==> config.mk <==
export PLATFORM = ihp-sg13g2
export DESIGN_NAME = dice_roller_multi
export DESIGN_NICKNAME = d
export VERILOG_FILES = /design/src/rtl/dice_roller_multi.sv
export SDC_FILE = /design/constraint.sdc
export NUM_CORES = 1
export LEC_CHECK = 0
export BUFFER_PORTS_ARGS = -buffer_cell sg13g2_buf_2
export CORE_MARGIN = 17
export CORE_UTILIZATION = 50
export DETAILED_ROUTE_END_ITERATION = 12
export MAX_ROUTING_LAYER = Metal4
export PLACE_DENSITY = 0.77
export SYNTH_ARGS = -nofsm -noshare
export SYNTH_HDL_FRONTEND = slang
export SYNTH_SLANG_ARGS = --single-unit
==> constraint.sdc <==
create_clock -name clk -period 1.9 [get_ports clk]
set_input_delay 0.19 -clock clk [delete_from_list [all_inputs] [get_ports clk]]
set_output_delay 0.19 -clock clk [all_outputs]
set_load 0.01 [all_outputs]
==> src/rtl/dice_roller_multi.sv <==
// Multi-die BCD roller with exponential spin-down and a scanned seven-segment display.
// The die is chosen when a roll starts. The value counts down in BCD while roll is held.
// After release the value takes SETTLE_STEPS more steps, spaced 1, 2, 4, ... clocks apart.
// It then freezes and done pulses for one cycle.
// The display scans one digit per 2^SCAN_DIV clocks and blanks leading zeros.
module dice_roller_multi #(
    parameter int DIGITS           = 3,
    parameter int SETTLE_STEPS     = 4,
    parameter int SCAN_DIV         = 4,
    parameter int BLANK_WHILE_ROLL = 1
) (
    input  logic                  clk,
    input  logic                  rst,
    input  logic                  roll,
    input  logic [2:0]            sel,
    input  logic [4*DIGITS-1:0]   custom_max,
    input  logic                  seg_inv,
    input  logic                  dig_inv,
    output logic [4*DIGITS-1:0]   value,
    output logic                  busy,
    output logic                  done,
    output logic [6:0]            seg,
    output logic [DIGITS-1:0]     dig
);

    localparam int VW  = 4 * DIGITS;
    localparam int SLW = $clog2(DIGITS);
    localparam logic [VW-1:0]       BCD_ONE   = VW'(4'd1);
    localparam logic [3:0]          LAST_K    = 4'(SETTLE_STEPS - 1);
    localparam logic [SLW-1:0]      LAST_SLOT = SLW'(DIGITS - 1);
    localparam logic [SCAN_DIV-1:0] SCAN_WRAP = {SCAN_DIV{1'b1}};

    typedef enum logic [1:0] {
        ST_IDLE    = 2'd0,
        ST_ROLLING = 2'd1,
        ST_SETTLE  = 2'd2,
        ST_SHOW    = 2'd3
    } state_t;

    state_t              state_r;
    logic [VW-1:0]       value_r;
    logic [VW-1:0]       max_r;
    logic                busy_r;
    logic                done_r;
    logic [3:0]          k_r;
    logic [7:0]          timer_r;
    logic [SCAN_DIV-1:0] scan_timer_r;
    logic [SLW-1:0]      slot_r;
    logic [6:0]          seg_r;
    logic [DIGITS-1:0]   dig_r;

    logic [VW-1:0]       max_sel_s;
    logic [VW-1:0]       value_step_s;
    logic [7:0]          settle_limit_s;
    logic [15:0]         value_pad_s;
    logic [3:0]          cur_digit_s;
    logic                zero_run_s;
    logic [DIGITS-1:0]   lead_zero_s;
    logic [DIGITS-1:0]   dig_next_s;

    // BCD decrement by one, borrowing across digits (e.g. 100 -> 099).
    function automatic logic [VW-1:0] bcd_dec(input logic [VW-1:0] v);
        logic [VW-1:0] r;
        logic          borrow;
        r      = v;
        borrow = 1'b1;
        for (int i = 0; i < DIGITS; i++) begin
            if (borrow) begin
                if (v[4*i +: 4] == 4'd0) begin
                    r[4*i +: 4] = 4'd9;
                end else begin
                    r[4*i +: 4] = v[4*i +: 4] - 4'd1;
                    borrow      = 1'b0;
                end
            end else begin
                r[4*i +: 4] = v[4*i +: 4];
            end
        end
        return r;
    endfunction

    // A custom maximum is usable only if it is non-zero and every digit is 0..9.
    function automatic logic custom_ok(input logic [VW-1:0] v);
        logic ok;
        ok = (v != '0);
        for (int i = 0; i < DIGITS; i++) begin
            if (v[4*i +: 4] > 4'd9) begin
                ok = 1'b0;
            end else begin
                ok = ok;
            end
        end
        return ok;
    endfunction

    // Segment pattern (gfedcba) for one BCD digit.
    function automatic logic [6:0] seg_decode(input logic [3:0] d);
        logic [6:0] s;
        case (d)
            4'd0:    s = 7'h3F;
            4'd1:    s = 7'h06;
            4'd2:    s = 7'h5B;
            4'd3:    s = 7'h4F;
            4'd4:    s = 7'h66;
            4'd5:    s = 7'h6D;
            4'd6:    s = 7'h7D;
            4'd7:    s = 7'h07;
            4'd8:    s = 7'h7F;
            4'd9:    s = 7'h6F;
            default: s = 7'h00;
        endcase
        return s;
    endfunction

    // Die maximum selected at roll start.
    always_comb begin
        max_sel_s = BCD_ONE;
        case (sel)
            3'd0:    max_sel_s = VW'(12'h004);
            3'd1:    max_sel_s = VW'(12'h006);
            3'd2:    max_sel_s = VW'(12'h008);
            3'd3:    max_sel_s = VW'(12'h010);
            3'd4:    max_sel_s = VW'(12'h012);
            3'd5:    max_sel_s = VW'(12'h020);
            3'd6:    max_sel_s = VW'(12'h100);
            3'd7: begin
                if (custom_ok(custom_max)) begin
                    max_sel_s = custom_max;
                end else begin
                    max_sel_s = BCD_ONE;
                end
            end
            default: max_sel_s = BCD_ONE;
        endcase
    end

    // Next value for one step: wrap from 1 back to the latched maximum, else decrement.
    always_comb begin
        value_step_s   = bcd_dec(value_r);
        settle_limit_s = (8'd1 << k_r) - 8'd1;
        if (value_r == BCD_ONE) begin
            value_step_s = max_r;
        end else begin
            value_step_s = bcd_dec(value_r);
        end
    end

    // Roll control FSM with registered value, busy and done.
    always_ff @(posedge clk) begin
        if (rst) begin
            state_r <= ST_IDLE;
            value_r <= BCD_ONE;
            max_r   <= BCD_ONE;
            busy_r  <= 1'b0;
            done_r  <= 1'b0;
            k_r     <= 4'd0;
            timer_r <= 8'd0;
        end else begin
            done_r <= 1'b0;
            case (state_r)
                ST_IDLE, ST_SHOW: begin
                    if (roll) begin
                        max_r   <= max_sel_s;
                        value_r <= max_sel_s;
                        state_r <= ST_ROLLING;
                        busy_r  <= 1'b1;
                    end else begin
                        busy_r  <= 1'b0;
                    end
                end
                ST_ROLLING: begin
                    if (roll) begin
                        value_r <= value_step_s;
                    end else begin
                        state_r <= ST_SETTLE;
                        k_r     <= 4'd0;
                        timer_r <= 8'd0;
                    end
                end
                ST_SETTLE: begin
                    if (roll) begin
                        state_r <= ST_ROLLING;
                    end else if (timer_r == settle_limit_s) begin
                        value_r <= value_step_s;
                        timer_r <= 8'd0;
                        k_r     <= k_r + 4'd1;
                        if (k_r == LAST_K) begin
                            state_r <= ST_SHOW;
                            busy_r  <= 1'b0;
                            done_r  <= 1'b1;
                        end
                    end else begin
                        timer_r <= timer_r + 8'd1;
                    end
                end
                default: begin
                    state_r <= ST_IDLE;
                    busy_r  <= 1'b0;
                end
            endcase
        end
    end

    // Digit under the scan slot, plus the leading-zero map (digit 0 is never blanked).
    always_comb begin
        value_pad_s = 16'(value_r);
        cur_digit_s = value_pad_s[{slot_r, 2'b00} +: 4];
        zero_run_s  = 1'b1;
        lead_zero_s = '0;
        for (int i = DIGITS - 1; i >= 1; i--) begin
            zero_run_s     = zero_run_s & (value_r[4*i +: 4] == 4'd0);
            lead_zero_s[i] = zero_run_s;
        end
    end

    // Digit enable for the current slot, dark while busy when blanking is enabled.
    always_comb begin
        dig_next_s = '0;
        if ((BLANK_WHILE_ROLL != 0) && busy_r) begin
            dig_next_s = '0;
        end else begin
            for (int i = 0; i < DIGITS; i++) begin
                dig_next_s[i] = (slot_r == SLW'(i)) && !lead_zero_s[i];
            end
        end
    end

    // Scan timer, slot rotation and registered display drive.
    always_ff @(posedge clk) begin
        if (rst) begin
            scan_timer_r <= '0;
            slot_r       <= '0;
            seg_r        <= 7'h00;
            dig_r        <= '0;
        end else begin
            scan_timer_r <= scan_timer_r + 1'b1;
            if (scan_timer_r == SCAN_WRAP) begin
                slot_r <= (slot_r == LAST_SLOT) ? '0 : slot_r + 1'b1;
            end
            seg_r <= seg_decode(cur_digit_s);
            dig_r <= dig_next_s;
        end
    end

    assign value = value_r;
    assign busy  = busy_r;
    assign done  = done_r;
    assign seg   = seg_r ^ {7{seg_inv}};
    assign dig   = dig_r ^ {DIGITS{dig_inv}};

endmodule

### After elaboration in Yosys (flattened, before gate mapping)

Memory sizes are Yosys's and may differ from the RTL's. A register that Yosys moved wholly into a read port is not among the register bits.
Cells that the tools add are included.

| operators by class | value |
|---|---|
| add/subtract/negate cells | 8 |
| magnitude comparators | 3 |
| equality and inequality tests | 24 |
| shift operators | 2 |
| multiplexer cells | 43 |
| bitwise logic cells | 5 |
| reductions and logical operators | 22 |

Operators by type and width:

| operator | count |
|---|---|
| 12-bit one-hot mux with 8 select lines | 1 |
| 12-bit 2-to-1 mux | 6 |
| 12-bit one-hot mux with 3 select lines | 1 |
| 4-bit 2-to-1 mux | 8 |
| 8-bit 2-to-1 mux | 3 |
| 8-bit one-hot mux with 2 select lines | 1 |
| 4-bit AND reduction | 4 |
| 16-bit by 5-bit variable part select with 4-bit output | 1 |
| 1-bit 2-to-1 mux | 14 |
| 12-bit by 1-bit == test with 1-bit output (second input constant) | 1 |
| 3-bit == test (second input constant) | 4 |
| 4-bit greater-than comparator (second input constant) | 3 |
| 4-bit logical NOT | 3 |
| 2-bit 2-to-1 mux | 6 |
| 2-bit != test (second input constant) | 6 |
| 12-bit nonzero test | 1 |
| 4-bit by 1-bit subtractor with 4-bit output (second input constant) | 3 |
| 4-bit by 1-bit adder with 4-bit output (second input constant) | 2 |
| 8-bit by 1-bit adder with 8-bit output (second input constant) | 1 |
| 8-bit == test | 1 |
| 4-bit one-hot mux with 2 select lines | 1 |
| 1-bit by 4-bit left shift with 8-bit output (first input constant) | 1 |
| 8-bit by 1-bit subtractor with 8-bit output (second input constant) | 1 |
| 7-bit XOR | 1 |
| 22 further kinds | 33 |

| word-level totals | value |
|---|---|
| register bits | 49 |
| bits in read-only memories | 112 |
| bits of input ports | 20 |
| output and inout bits | 24 |
| logic and storage cells | 118 |
| memories kept | 1 |

Memory list:

| name | depth | bits a word | rd ports | clocked after Yosys merged registers in | wr ports | line | text |
|---|---|---|---|---|---|---|---|
| (name not given) | 16 | 7 | 1 | 1 | 0 | 99 | `case (d)` |

### Depth between registers and ports, before layout

Gate-level depths: netlist of the first run.

| logic depth | value |
|---|---|
| depth after elaboration | 10 |
| gate-level depth with buffers | 10 |
| mapped depth without buffers | 7 |

### Worst setup path after synthesis of the first run

No wires, ideal clock.

| timing path | value |
|---|---|
| kind | register -> register |
| start point | register value_r[8] (netlist: value[8]) |
| end point | register value_r[9] (netlist: value[9]) |
| setup time | 0.120 ns |
| arrival time | 1.347 ns |
| required time | 1.780 ns |
| slack | 0.433 ns |
| stages on the path, launching flop included | 11 |
| path buffers | 3 |
| clock period less this slack | 1.467 ns |
| path through | dfrbpq_1 -> buf_8 -> or4_1 -> buf_4 -> nand2b_1 -> a22oi_1 -> nand4_1 -> or4_1 -> buf_4 -> a221oi_1 -> nand2b_1 |

| between the ends | value |
|---|---|
| cells in the longest elaborated chain, start to end | 7 |
| elaborated cells on any way between the ends | 10 |
| those cells by class | 1 x add/sub; 1 x eq/ne; 7 x mux; 1 x reduce/logical |

RTL lines:

| what | line | text |
|---|---|---|
| start: declaration | 41 | `logic [VW-1:0] value_r;` |
| start signal: assignment | 164 | `value_r <= max_sel_s;` |
| start signal: assignment | 173 | `value_r <= value_step_s;` |
| start signal: assignment | 184 | `value_r <= value_step_s;` |
| 4-bit by 1-bit subtractor with 4-bit output or 4-bit logical NOT (tied branches) | 72, 69 |  |
| 4-bit 2-to-1 mux | 69 | `if (v[4*i +: 4] == 4'd0) begin` |
| 4-bit 2-to-1 mux | 68 | `if (borrow) begin` |
| 12-bit 2-to-1 mux * | 141 | `if (value_r == BCD_ONE) begin` |
| 12-bit 2-to-1 mux | 183 | `end else if (timer_r == settle_limit_s) begin` |
| 12-bit 2-to-1 mux | 181 | `if (roll) begin` |
| 12-bit one-hot mux with 3 select lines * | 160 | `case (state_r)` |

Every way passes the cells marked *; elsewhere a longest branch is shown, timed or not. The select of a mux whose other input is x is not followed.
A chain may end at the register's enable or synchronous reset.

### Final worst setup path of the first run

Same ends and word-level chain as after synthesis.

==> results of run 1 <==
stage by stage:
step | utilization [%] | power, mW | cell area [um2] | setup WS (ps)
CTS | 56.95 | 2.494 | 7408 | 290.7
global placement | 55.94 | 2.072 | 7278 | 357.0
finish | 56.95 | 2.482 | 7408 | 270.7
detailed placement | 55.94 | 2.085 | 7278 | 307.8
global route | 56.95 | 2.589 | 7408 | 153.3
floorplan | - | 1.976 | 7054 | 432.8
per-layer routing:
layer   part of all wire [%]  vias up  global-route usage, %
Metal5                     0        -                      -
Metal4                   3.2        0                      0
Metal3                    40      105                  11.12
Metal2                    57     1489                  21.96
Metal1                     -     1763                      -
cell families after synthesis:
group | after synthesis | synth area share, %
AND/OR/NAND/NOR | 202 | 27.35
AO/OA/AOI/OAI | 98 | 15.02
buffers and inverters | 58 | 7.307
flip-flops | 56 | 41.22
XOR/XNOR | 25 | 5.453
multiplexers | 13 | 3.544
other | 1 | 0.1091
final timing paths:
| kind | end | startpoint | slack [ps] |
|---|---|---|---|
| max | value[9]$_SDFFE_PP0P_ | value[8]$_SDFFE_PP0P_ | 270 |
| min | max_r[6]$_SDFFE_PP0P_ | custom_max[6] | 160 |
| max reg2reg | value[9]$_SDFFE_PP0P_ | value[8]$_SDFFE_PP0P_ | 270 |
| min reg2reg | max_r[5]$_SDFFE_PP0P_ | max_r[5]$_SDFFE_PP0P_ | 300 |
synthesized netlist by cell type (2+ instances only):
library cell and instances:
a21o_1 7, a21oi_1 30, a221oi_1 11, a22oi_1 14
and2_1 5, and3_1 7, and4_1 2, buf_1 23
buf_2 10, buf_4 6, buf_8 2, dfrbpq_1 56
inv_1 16, mux2_1 13, nand2_1 30, nand2b_1 12
nand3_1 17, nand4_1 11, nor2_1 53, nor2b_1 15
nor3_1 19, nor4_1 10, nor4_2 2, o21ai_1 36
or2_1 10, or3_1 3, or4_1 3, xnor2_1 7
xor2_1 18
area by class of cell:
class | instances | area [um2]
Inverter | 17 | 94.35
Clock buffer | 9 | 130.6
Fill cell | 765 | 5601
Sequential cell | 56 | 2743
Timing Repair Buffer | 74 | 615.1
Tie cell | 56 | 406.4
Multi-Input combinational cell | 338 | 3418
power groups by stage:
stage               combinational (mW)  clock [mW]  sequential (mW)
floorplan                        0.273           0             1.70
global placement                 0.360           0             1.71
detailed placement               0.369           0             1.72
CTS                              0.372       0.429             1.69
global route                     0.418       0.475             1.70
finish                           0.375       0.413             1.69
worst max-delay path, stage by stage (launching register included):
cell	delay, ps
dfrbpq_1	250
or4_1	320
nand2b_1	110
a22oi_1	130
nand4_1	140
or4_1	290
a221oi_1	170
nand2b_1	100
flip-flops by register name (all words and copies together), names as in the netlist:
name / count
value: 12
max_r: 12
state_r: 2
seg_r: 7
timer_r: 8
done: 1
k_r: 4
scan_timer_r: 4
slot_r: 2
busy: 1
dig_r: 3
==> qor.yml, run 1 <==
status:
  outcome: "completed"
flow_run:
  max-cap-violations: 0
grt:
  overflow: 0
  grt_antenna_before_repair: 0
  grt_first_pass_wirelength_mm: 20.73
  grt_pass1_vias: 3313
  grt_start_max_net_pins: 9
  track_usage_pct: 11.03
routing:
  vias: 3357
  remaining_drc_errors: 0
  drt.antenna.violating_nets: 0
  initial_drt_markers: 268
  drt_first_pass_iters: 4
  metal3_wirelength_mm: 5.081
  avgViaCountPerCell: 6.104
  wl_per_cell_um: 23.05
  routed-wl-metal4_um: 407
  drt_wl_total_mm: 12.68
  drt-metal2-wl_mm: 7.188
clock_tree:
  numClockSinks: 56
  cts_buffer_depth: 2
  number_of_post_cts_setup_repair_buffers: 0
  cts_resized: 0
  htree_num_levels: 3
  clockRootBuffer: "buf_4"
  number_of_buffers_created_by_cts: 9
  post_cts_hold_fix_bufs: 0
  clock_latency_ps: 240
  tritoncts: "done"
  clk_pin_slew_ps: 50
place:
  gp_congestion: 0.6084
  placement.io_buffers: 43
  place.detailed.hpwl_mm: 10.05
  dp_cells: 541
synthesis:
  syn-instance-count: 453
  synth.avg_cell_area_um2: 14.69
  share_of_synthesized_area_occupied_by_flip_flops_and_latches_pct: 41.22
  yosysTopAreaCell: "dfrbpq_1"
  ys_types: 34
  yosys_warnings: 1
  synth_seq_cells: 56
  syn-cell-area_um2: 6655
  biggest_area_contributors_in_the_synthesized_netlist: "dfrbpq_1 (41%), nor2_1 (5.8%), o21ai_1 (4.9%)"
  ys_dominant_reg_cell: "dfrbpq_1"
  yosysTopAreaCellShare_pct: 41.22
sta:
  setup_tns_ps: 0
  clock.fmax_mhz: 613.8
  fin_skew_ps: 6.251
  final.period_utilization_pct: 85.75
  worst_pin_slew_ps: 350.9
  grt_setup_unrepaired: "false"
  max-slew-margin-rel_pct: 86.01
  timing.final.hold_violations: 0
  setup_violation_total_in_the_final_timing_report: 0
  whs_ps: 164.8
  drv_fanout: 0
  final.min_clock_period_ps: 1629
  maxSlewViolCount: 0
hold_path:
  worst_hold_path.num_cells: 3
  worst_min_delay_path_category: "in2reg"
setup_path:
  critical_path_peak_fanout: 8
  crit_path_end_kind: "register"
  cp-start-kind: "register"
  setup.worst_path.class: "reg2reg"
  timing.reg2reg.worst_path_depth: 7
  crit_required_ps: 2020
  timing.critical_path.arrival_ps: 1750
layout:
  layout_common_cells: "dfrbpq_1 (56), tiehi (56), nor2_1 (53)"
  area.growth.synth_to_final_pct: 11.31
  antenna_cells: 0
  final-instance-count-excl-fill: 550
  nNetsFinal: 572
  post_route_cells_drive_above_1_share_pct: 10.55
pwr:
  netSwitchingPower_mw: 0.4956
  internal-power_mw: 1.986
  fraction_of_power_consumed_by_combinational_cells_pct: 15.1
  ir_worst_vdd_mv: 4.363
  power_per_cell_area_nw_per_um2: 335.0
  seqPwrFrac_pct: 68.3
  switching_share_pct: 19.97
  power_leakage_nw: 370.6
  share_clk_of_total_power_pct: 16.6
floorplanning:
  die-area_um2: 22310
  io_pins: 44
  design.core.area_um2: 13010
  chipWidth_um: 149.4
  row_count: 30
  tapcell.inserted: 0
  start_util_pct: 51.16
  floorplan.die.height_um: 149.4
Note: power is estimated with default switching activity, not from simulation.
==> run 2, diff against run 1 <==
--- a/config.mk
+++ b/config.mk
@@ -11,6 +11,7 @@
 export DETAILED_ROUTE_END_ITERATION = 12
 export MAX_ROUTING_LAYER = Metal4
 export PLACE_DENSITY = 0.77
+export SETUP_SLACK_MARGIN = 0.4
 export SYNTH_ARGS = -nofsm -noshare
 export SYNTH_HDL_FRONTEND = slang
 export SYNTH_SLANG_ARGS = --single-unit
==> qor.yml, run 2 (same netlist as run 1, synthesis figures left out) <==
place:
  dp_cells: 541  # unchanged
  placement.io_buffers: 43  # unchanged
  gp_congestion: 0.6084  # unchanged
  place.detailed.hpwl_mm: 10.05  # unchanged
  dpl_worst_slack_ps: 307.8  # unchanged
floorplanning:
  tapcell.inserted: 0  # unchanged
  chipWidth_um: 149.4  # unchanged
  floorplan.die.height_um: 149.4  # unchanged
  design.core.area_um2: 13010  # unchanged
  io_pins: 44  # unchanged
  row_count: 30  # unchanged
  die-area_um2: 22310  # unchanged
  start_util_pct: 51.16  # unchanged
layout:
  antenna_cells: 0  # unchanged
  mostFrequentLayoutCell: "tiehi"
  area.growth.synth_to_final_pct: 15.05
  final-instance-count-excl-fill: 568  # +3.3%
  nNetsFinal: 590  # +3.1%
  post_route_cells_drive_above_1_share_pct: 15.67  # +5.1 points
  finish.utilization_pct: 58.86  # +1.9 points
  layout_common_cells: "tiehi (56), nor2_1 (52), buf_2 (50)"
clock_tree:
  numClockSinks: 56  # unchanged
  number_of_buffers_created_by_cts: 9  # unchanged
  clockRootBuffer: "buf_4"
  clk_pin_slew_ps: 50  # about the same
  cts_buffer_depth: 2  # unchanged
  clock_latency_ps: 240  # about the same
  htree_num_levels: 3  # unchanged
  tritoncts: "done"
grt:
  overflow: 0  # unchanged
  globalRoute.busiestLayer: "Metal2"
  grt_pass1_vias: 3340  # +0.81%
  groute.layer.metal2.usage_pct: 22.33  # +0.37 points
  grt_antenna_before_repair: 0  # unchanged
  track_usage_pct: 11.15  # +0.12 points
  groute.layer.metal4.usage_pct: 0  # unchanged
  grt_start_max_net_pins: 9  # unchanged
  grt_first_pass_wirelength_mm: 21.00  # +1.3%
  global_route.usage.metal3_pct: 11.13  # +0.016 points
setup_path:
  crit_required_ps: 2020  # about the same
  timing.critical_path.arrival_ps: 1600  # -150 ps
  crit_path_end_kind: "register"
  setup.worst_path.class: "reg2reg"
  critical_path_peak_fanout: 8  # unchanged
  cp-start-kind: "register"
pwr:
  netSwitchingPower_mw: 0.5068  # +2.3%
  seqPwrFrac_pct: 67.3  # -1.0 points
  internal-power_mw: 2.012  # +1.3%
  fraction_of_power_consumed_by_combinational_cells_pct: 16.3  # +1.2 points
  power_leakage_nw: 359.1  # -3.1%
  share_clk_of_total_power_pct: 16.4  # -0.2 points
  ir_worst_vdd_mv: 3.426  # -21%
  switching_share_pct: 20.11  # +0.15 points
  power_per_cell_area_nw_per_um2: 329.0  # -1.8%
routing:
  drt_first_pass_iters: 4  # unchanged
  drt_wl_total_mm: 13.15  # +3.8%
  drt-metal2-wl_mm: 7.202  # +0.19%
  drt.antenna.violating_nets: 0  # unchanged
  vias: 3447  # +2.7%
  avgViaCountPerCell: 6.069  # -0.57%
  routed-wl-metal4_um: 737  # +81%
  remaining_drc_errors: 0  # unchanged
  metal3_wirelength_mm: 5.214  # +2.6%
  wl_per_cell_um: 23.16  # +0.47%
  initial_drt_markers: 243  # -9.3%
sta:
  maxSlewViolCount: 0  # unchanged
  finalWorstSetupSlack_ps: 423.2  # +152.4 ps
  fin_skew_ps: 7.696  # +1.445 ps
  setup_tns_ps: 0  # unchanged
  clock.fmax_mhz: 677.1  # +10%
  setup_violation_total_in_the_final_timing_report: 0  # unchanged
  timing.final.hold_violations: 0  # unchanged
  max-slew-margin-rel_pct: 86.07  # about the same
  worst_pin_slew_ps: 349.2  # -1.679 ps
  grt_setup_unrepaired: "true"
  final.min_clock_period_ps: 1477  # -152.4 ps
  drv_fanout: 0  # unchanged
  whs_ps: 164.9  # +0.1360 ps
  final.period_utilization_pct: 77.73  # -8.0 points
flow_run:
  max-cap-violations: 0  # unchanged
status:
  outcome: "completed"
hold_path:
  worst_min_delay_path_category: "in2reg"
==> run 2: cell count changes in the layout (fill, tap and decap cells not counted), sizes merged <==
cell,before,now
buf,83,101
==> run 2: power by group through the flow <==
stage | clock (mW) | sequential [mW] | combinational (mW)
2_1_floorplan | 0 | 1.70 | 0.273
3_3_place_gp | 0 | 1.71 | 0.360
3_5_place_dp | 0 | 1.72 | 0.369
4_1_cts | 0.429 | 1.69 | 0.383
5_1_grt | 0.474 | 1.70 | 0.457
6_report | 0.413 | 1.70 | 0.411
==> run 2: routing by layer <==
metal / share of wire (%) / vias up
Metal2: 55 / 1530
Metal4: 5.6 / 0
Metal3: 40 / 120
Metal5: 0 / -
Metal1: - / 1797
==> run 2: layout make-up <==
cell class,count,area [um2]
Tie cell,56,406.4
Timing Repair Buffer,92,787.5
Multi-Input combinational cell,338,3475
Sequential cell,56,2763
Fill cell,748,5352
Inverter,17,94.35
Clock buffer,9,130.6
==> run 2: critical path, cell delays in order (launching register included) <==
cell	delay (ps)
dfrbpq_2	200
or4_1	220
nand2b_1	110
a22oi_1	160
nand4_1	120
or4_1	200
buf_4	100
a221oi_1	150
nand2b_1	100
==> run 2: per-stage QoR <==
step	instance area [um2]	power (mW)
3_5_place_dp	7278	2.085
5_1_grt	7657	2.628
4_1_cts	7483	2.505
3_3_place_gp	7278	2.072
2_1_floorplan	7054	1.976
6_report	7657	2.519
==> run 2: repair_timing <==
action,in CTS,in global routing
setup buffers,5,13
hold buffers,0,0
pin swaps,4,9
endpoints found under the setup margin,9,29
gates resized for setup,2,23
==> run 2: worst paths after layout <==
check / cells after the start / slack (ps) / from / endpoint
setup / recovery: 8 / 420 / value[11]$_SDFFE_PP0P_ / value[9]$_SDFFE_PP0P_
hold / removal: 3 / 160 / custom_max[6] / max_r[6]$_SDFFE_PP0P_
setup reg to reg: 8 / 420 / value[11]$_SDFFE_PP0P_ / value[9]$_SDFFE_PP0P_
hold reg to reg: 2 / 300 / max_r[5]$_SDFFE_PP0P_ / max_r[5]$_SDFFE_PP0P_
==> run 3, diff against run 2 <==
--- a/config.mk
+++ b/config.mk
@@ -10,7 +10,7 @@
 export CORE_UTILIZATION = 50
 export DETAILED_ROUTE_END_ITERATION = 12
 export MAX_ROUTING_LAYER = Metal4
-export PLACE_DENSITY = 0.77
+export PLACE_DENSITY = 0.8
 export SETUP_SLACK_MARGIN = 0.4
 export SYNTH_ARGS = -nofsm -noshare
 export SYNTH_HDL_FRONTEND = slang
==> constraint.sdc (replaced) <==
create_clock -name clk -period 1.3 [get_ports clk]
set_input_delay 0.13 -clock clk [delete_from_list [all_inputs] [get_ports clk]]
set_output_delay 0.13 -clock clk [all_outputs]
set_load 0.01 [all_outputs]
==> qor.yml, run 3 (same netlist as run 1, synthesis figures left out) <==
setup_path:
  slowest_stage: "or3_1"
  setup.worst_path.class: "reg2reg"
  timing.critical_path.arrival_ps: 1570  # -30 ps
  critical_path_peak_fanout: 8  # unchanged
  cp-start-kind: "register"
  crit_required_ps: 1420  # -600 ps
  cp_top_family: "simple AND/OR/NAND/NOR gates"
  crit_path_end_kind: "register"
  critical_path.cell_chain: "xor2_1, o21ai_1, a21oi_1, or3_1, or4_1, buf_4, a221oi_1, nand2b_1"
  cp_slowest_stage_delay_ps: 230  # about the same
  path_buf_inv: 1  # unchanged
floorplanning:
  start_util_pct: 51.16  # unchanged
  design.core.area_um2: 13010  # unchanged
  floorplan.die.height_um: 149.4  # unchanged
  die-area_um2: 22310  # unchanged
  io_pins: 44  # unchanged
  row_count: 30  # unchanged
  tapcell.inserted: 0  # unchanged
  chipWidth_um: 149.4  # unchanged
flow_run:
  max-cap-violations: 0  # unchanged
place:
  place.detailed.hpwl_mm: 10.60  # +5.5%
  placement.io_buffers: 43  # unchanged
  dpl_worst_slack_ps: -141.7  # -449.5 ps
  gp_congestion: 0.6448  # +6.0%
clock_tree:
  numClockSinks: 56  # unchanged
  clock_latency_ps: 240  # about the same
  clk_pin_slew_ps: 60  # about the same
  tritoncts: "done"
  post_cts_hold_fix_bufs: 0  # unchanged
  number_of_buffers_created_by_cts: 9  # unchanged
  cts_buffer_depth: 2  # unchanged
  htree_num_levels: 3  # unchanged
  clockRootBuffer: "buf_4"
layout:
  mostFrequentLayoutCell: "buf_1"
  nNetsFinal: 655  # +11%
  post_route_cells_drive_above_1_share_pct: 25.00  # +9.3 points
  antenna_cells: 0  # unchanged
  layout_common_cells: "buf_1 (82), buf_2 (66), tiehi (56)"
  area.growth.synth_to_final_pct: 30.02
  nFillCells: 632  # -16%
sta:
  setup_violation_total_in_the_final_timing_report: 27  # +27
  max-slew-margin-rel_pct: 90.65  # +4.6 points
  setup_tns_ps: -2063  # -2063 ps
  maxSlewViolCount: 0  # unchanged
  drv_fanout: 0  # unchanged
  clock.fmax_mhz: 687.3  # +1.5%
  worst_pin_slew_ps: 234.6  # -114.6 ps
  final.period_utilization_pct: 111.9  # +34 points
  final.min_clock_period_ps: 1455  # -21.77 ps
  fin_skew_ps: 12.53  # +4.829 ps
  finalWorstSetupSlack_ps: -155.1  # -578.2 ps
  grt_setup_unrepaired: "true"
  timing.final.hold_violations: 0  # unchanged
routing:
  initial_drt_markers: 311  # +28%
  remaining_drc_errors: 0  # unchanged
  drt_first_pass_iters: 4  # unchanged
  drt_wl_total_mm: 14.62  # +11%
  wl_per_cell_um: 22.84  # -1.4%
  drt.antenna.violating_nets: 0  # unchanged
  avgViaCountPerCell: 5.930  # -2.3%
  vias: 3795  # +10%
grt:
  overflow: 0  # unchanged
  grt_pass1_vias: 3639  # +9.0%
  grt_antenna_before_repair: 0  # unchanged
  grt_first_pass_wirelength_mm: 22.67  # +8.0%
  grt_start_max_net_pins: 9  # unchanged
  track_usage_pct: 12.20  # +1.0 points
pwr:
  power_per_cell_area_nw_per_um2: 455.9  # +39%
  ir_worst_vdd_mv: 5.944  # +74%
  power_leakage_nw: 327.0  # -8.9%
status:
  violations: "setup timing"
  outcome: "finished with violations"
hold_path:
  worst_min_delay_path_category: "in2reg"
[run 3: final timing paths]
path              cells past startpoint  slack [ps]                    endpoint                        from
setup reg to reg                      8        -160       value[9]$_SDFFE_PP0P_         k_r[1]$_SDFFE_PP0P_
hold reg to reg                       1         300  scan_timer_r[0]$_SDFF_PP0_  scan_timer_r[0]$_SDFF_PP0_
hold / removal                        2          60         k_r[3]$_SDFFE_PP0P_                         rst
setup / recovery                      8        -160       value[9]$_SDFFE_PP0P_         k_r[1]$_SDFFE_PP0P_
[run 3: through the flow]
stage | area, um2 | hold slack (ps) | instances | power, mW | util, %
final | 8653 | 59.83 | 640 | 3.944 | 66.51
after global routing | 8653 | 37.85 | 640 | 4.113 | 66.51
after CTS | 8324 | 49.11 | 622 | 3.879 | 63.99
after detailed placement | 7726 | 296.3 | 585 | 3.111 | 59.39
after global placement | 7726 | 290.6 | 585 | 3.087 | 59.39
after floorplan | 7272 | 252.9 | 508 | 2.916 | -
[run 3: repair_timing]
action / CTS / global route
pin swaps: 31 / 28
endpoints found under the setup margin: 47 / 54
setup buffers: 21 / 18
resized for setup: 44 / 39
[run 3: per-layer routing]
metal	routed length, um	global-route usage, %
Metal2	7901	24.33
Metal4	1116	0.3736
Metal5	0	-
Metal3	5601	11.96
[run 3: area by class of cell]
type                    instances  area (um2)  area share (%)
clock buffers                  16       181.4           2.097
flip-flops and latches         56        2769           32.00
repair buffers                157        1544           17.84
inverters                      17       103.4           1.195
multi-input cells             338        3649           42.17
tie cells                      56       406.4           4.697
[run 3: power breakdown]
part | total, mW | internal, mW | switching [mW]
Clock | 0.705 | 0.316 | 0.388
Combinational | 0.785 | 0.371 | 0.413
Sequential | 2.46 | 2.42 | 0.0335
Total | 3.94 | 3.11 | 0.835
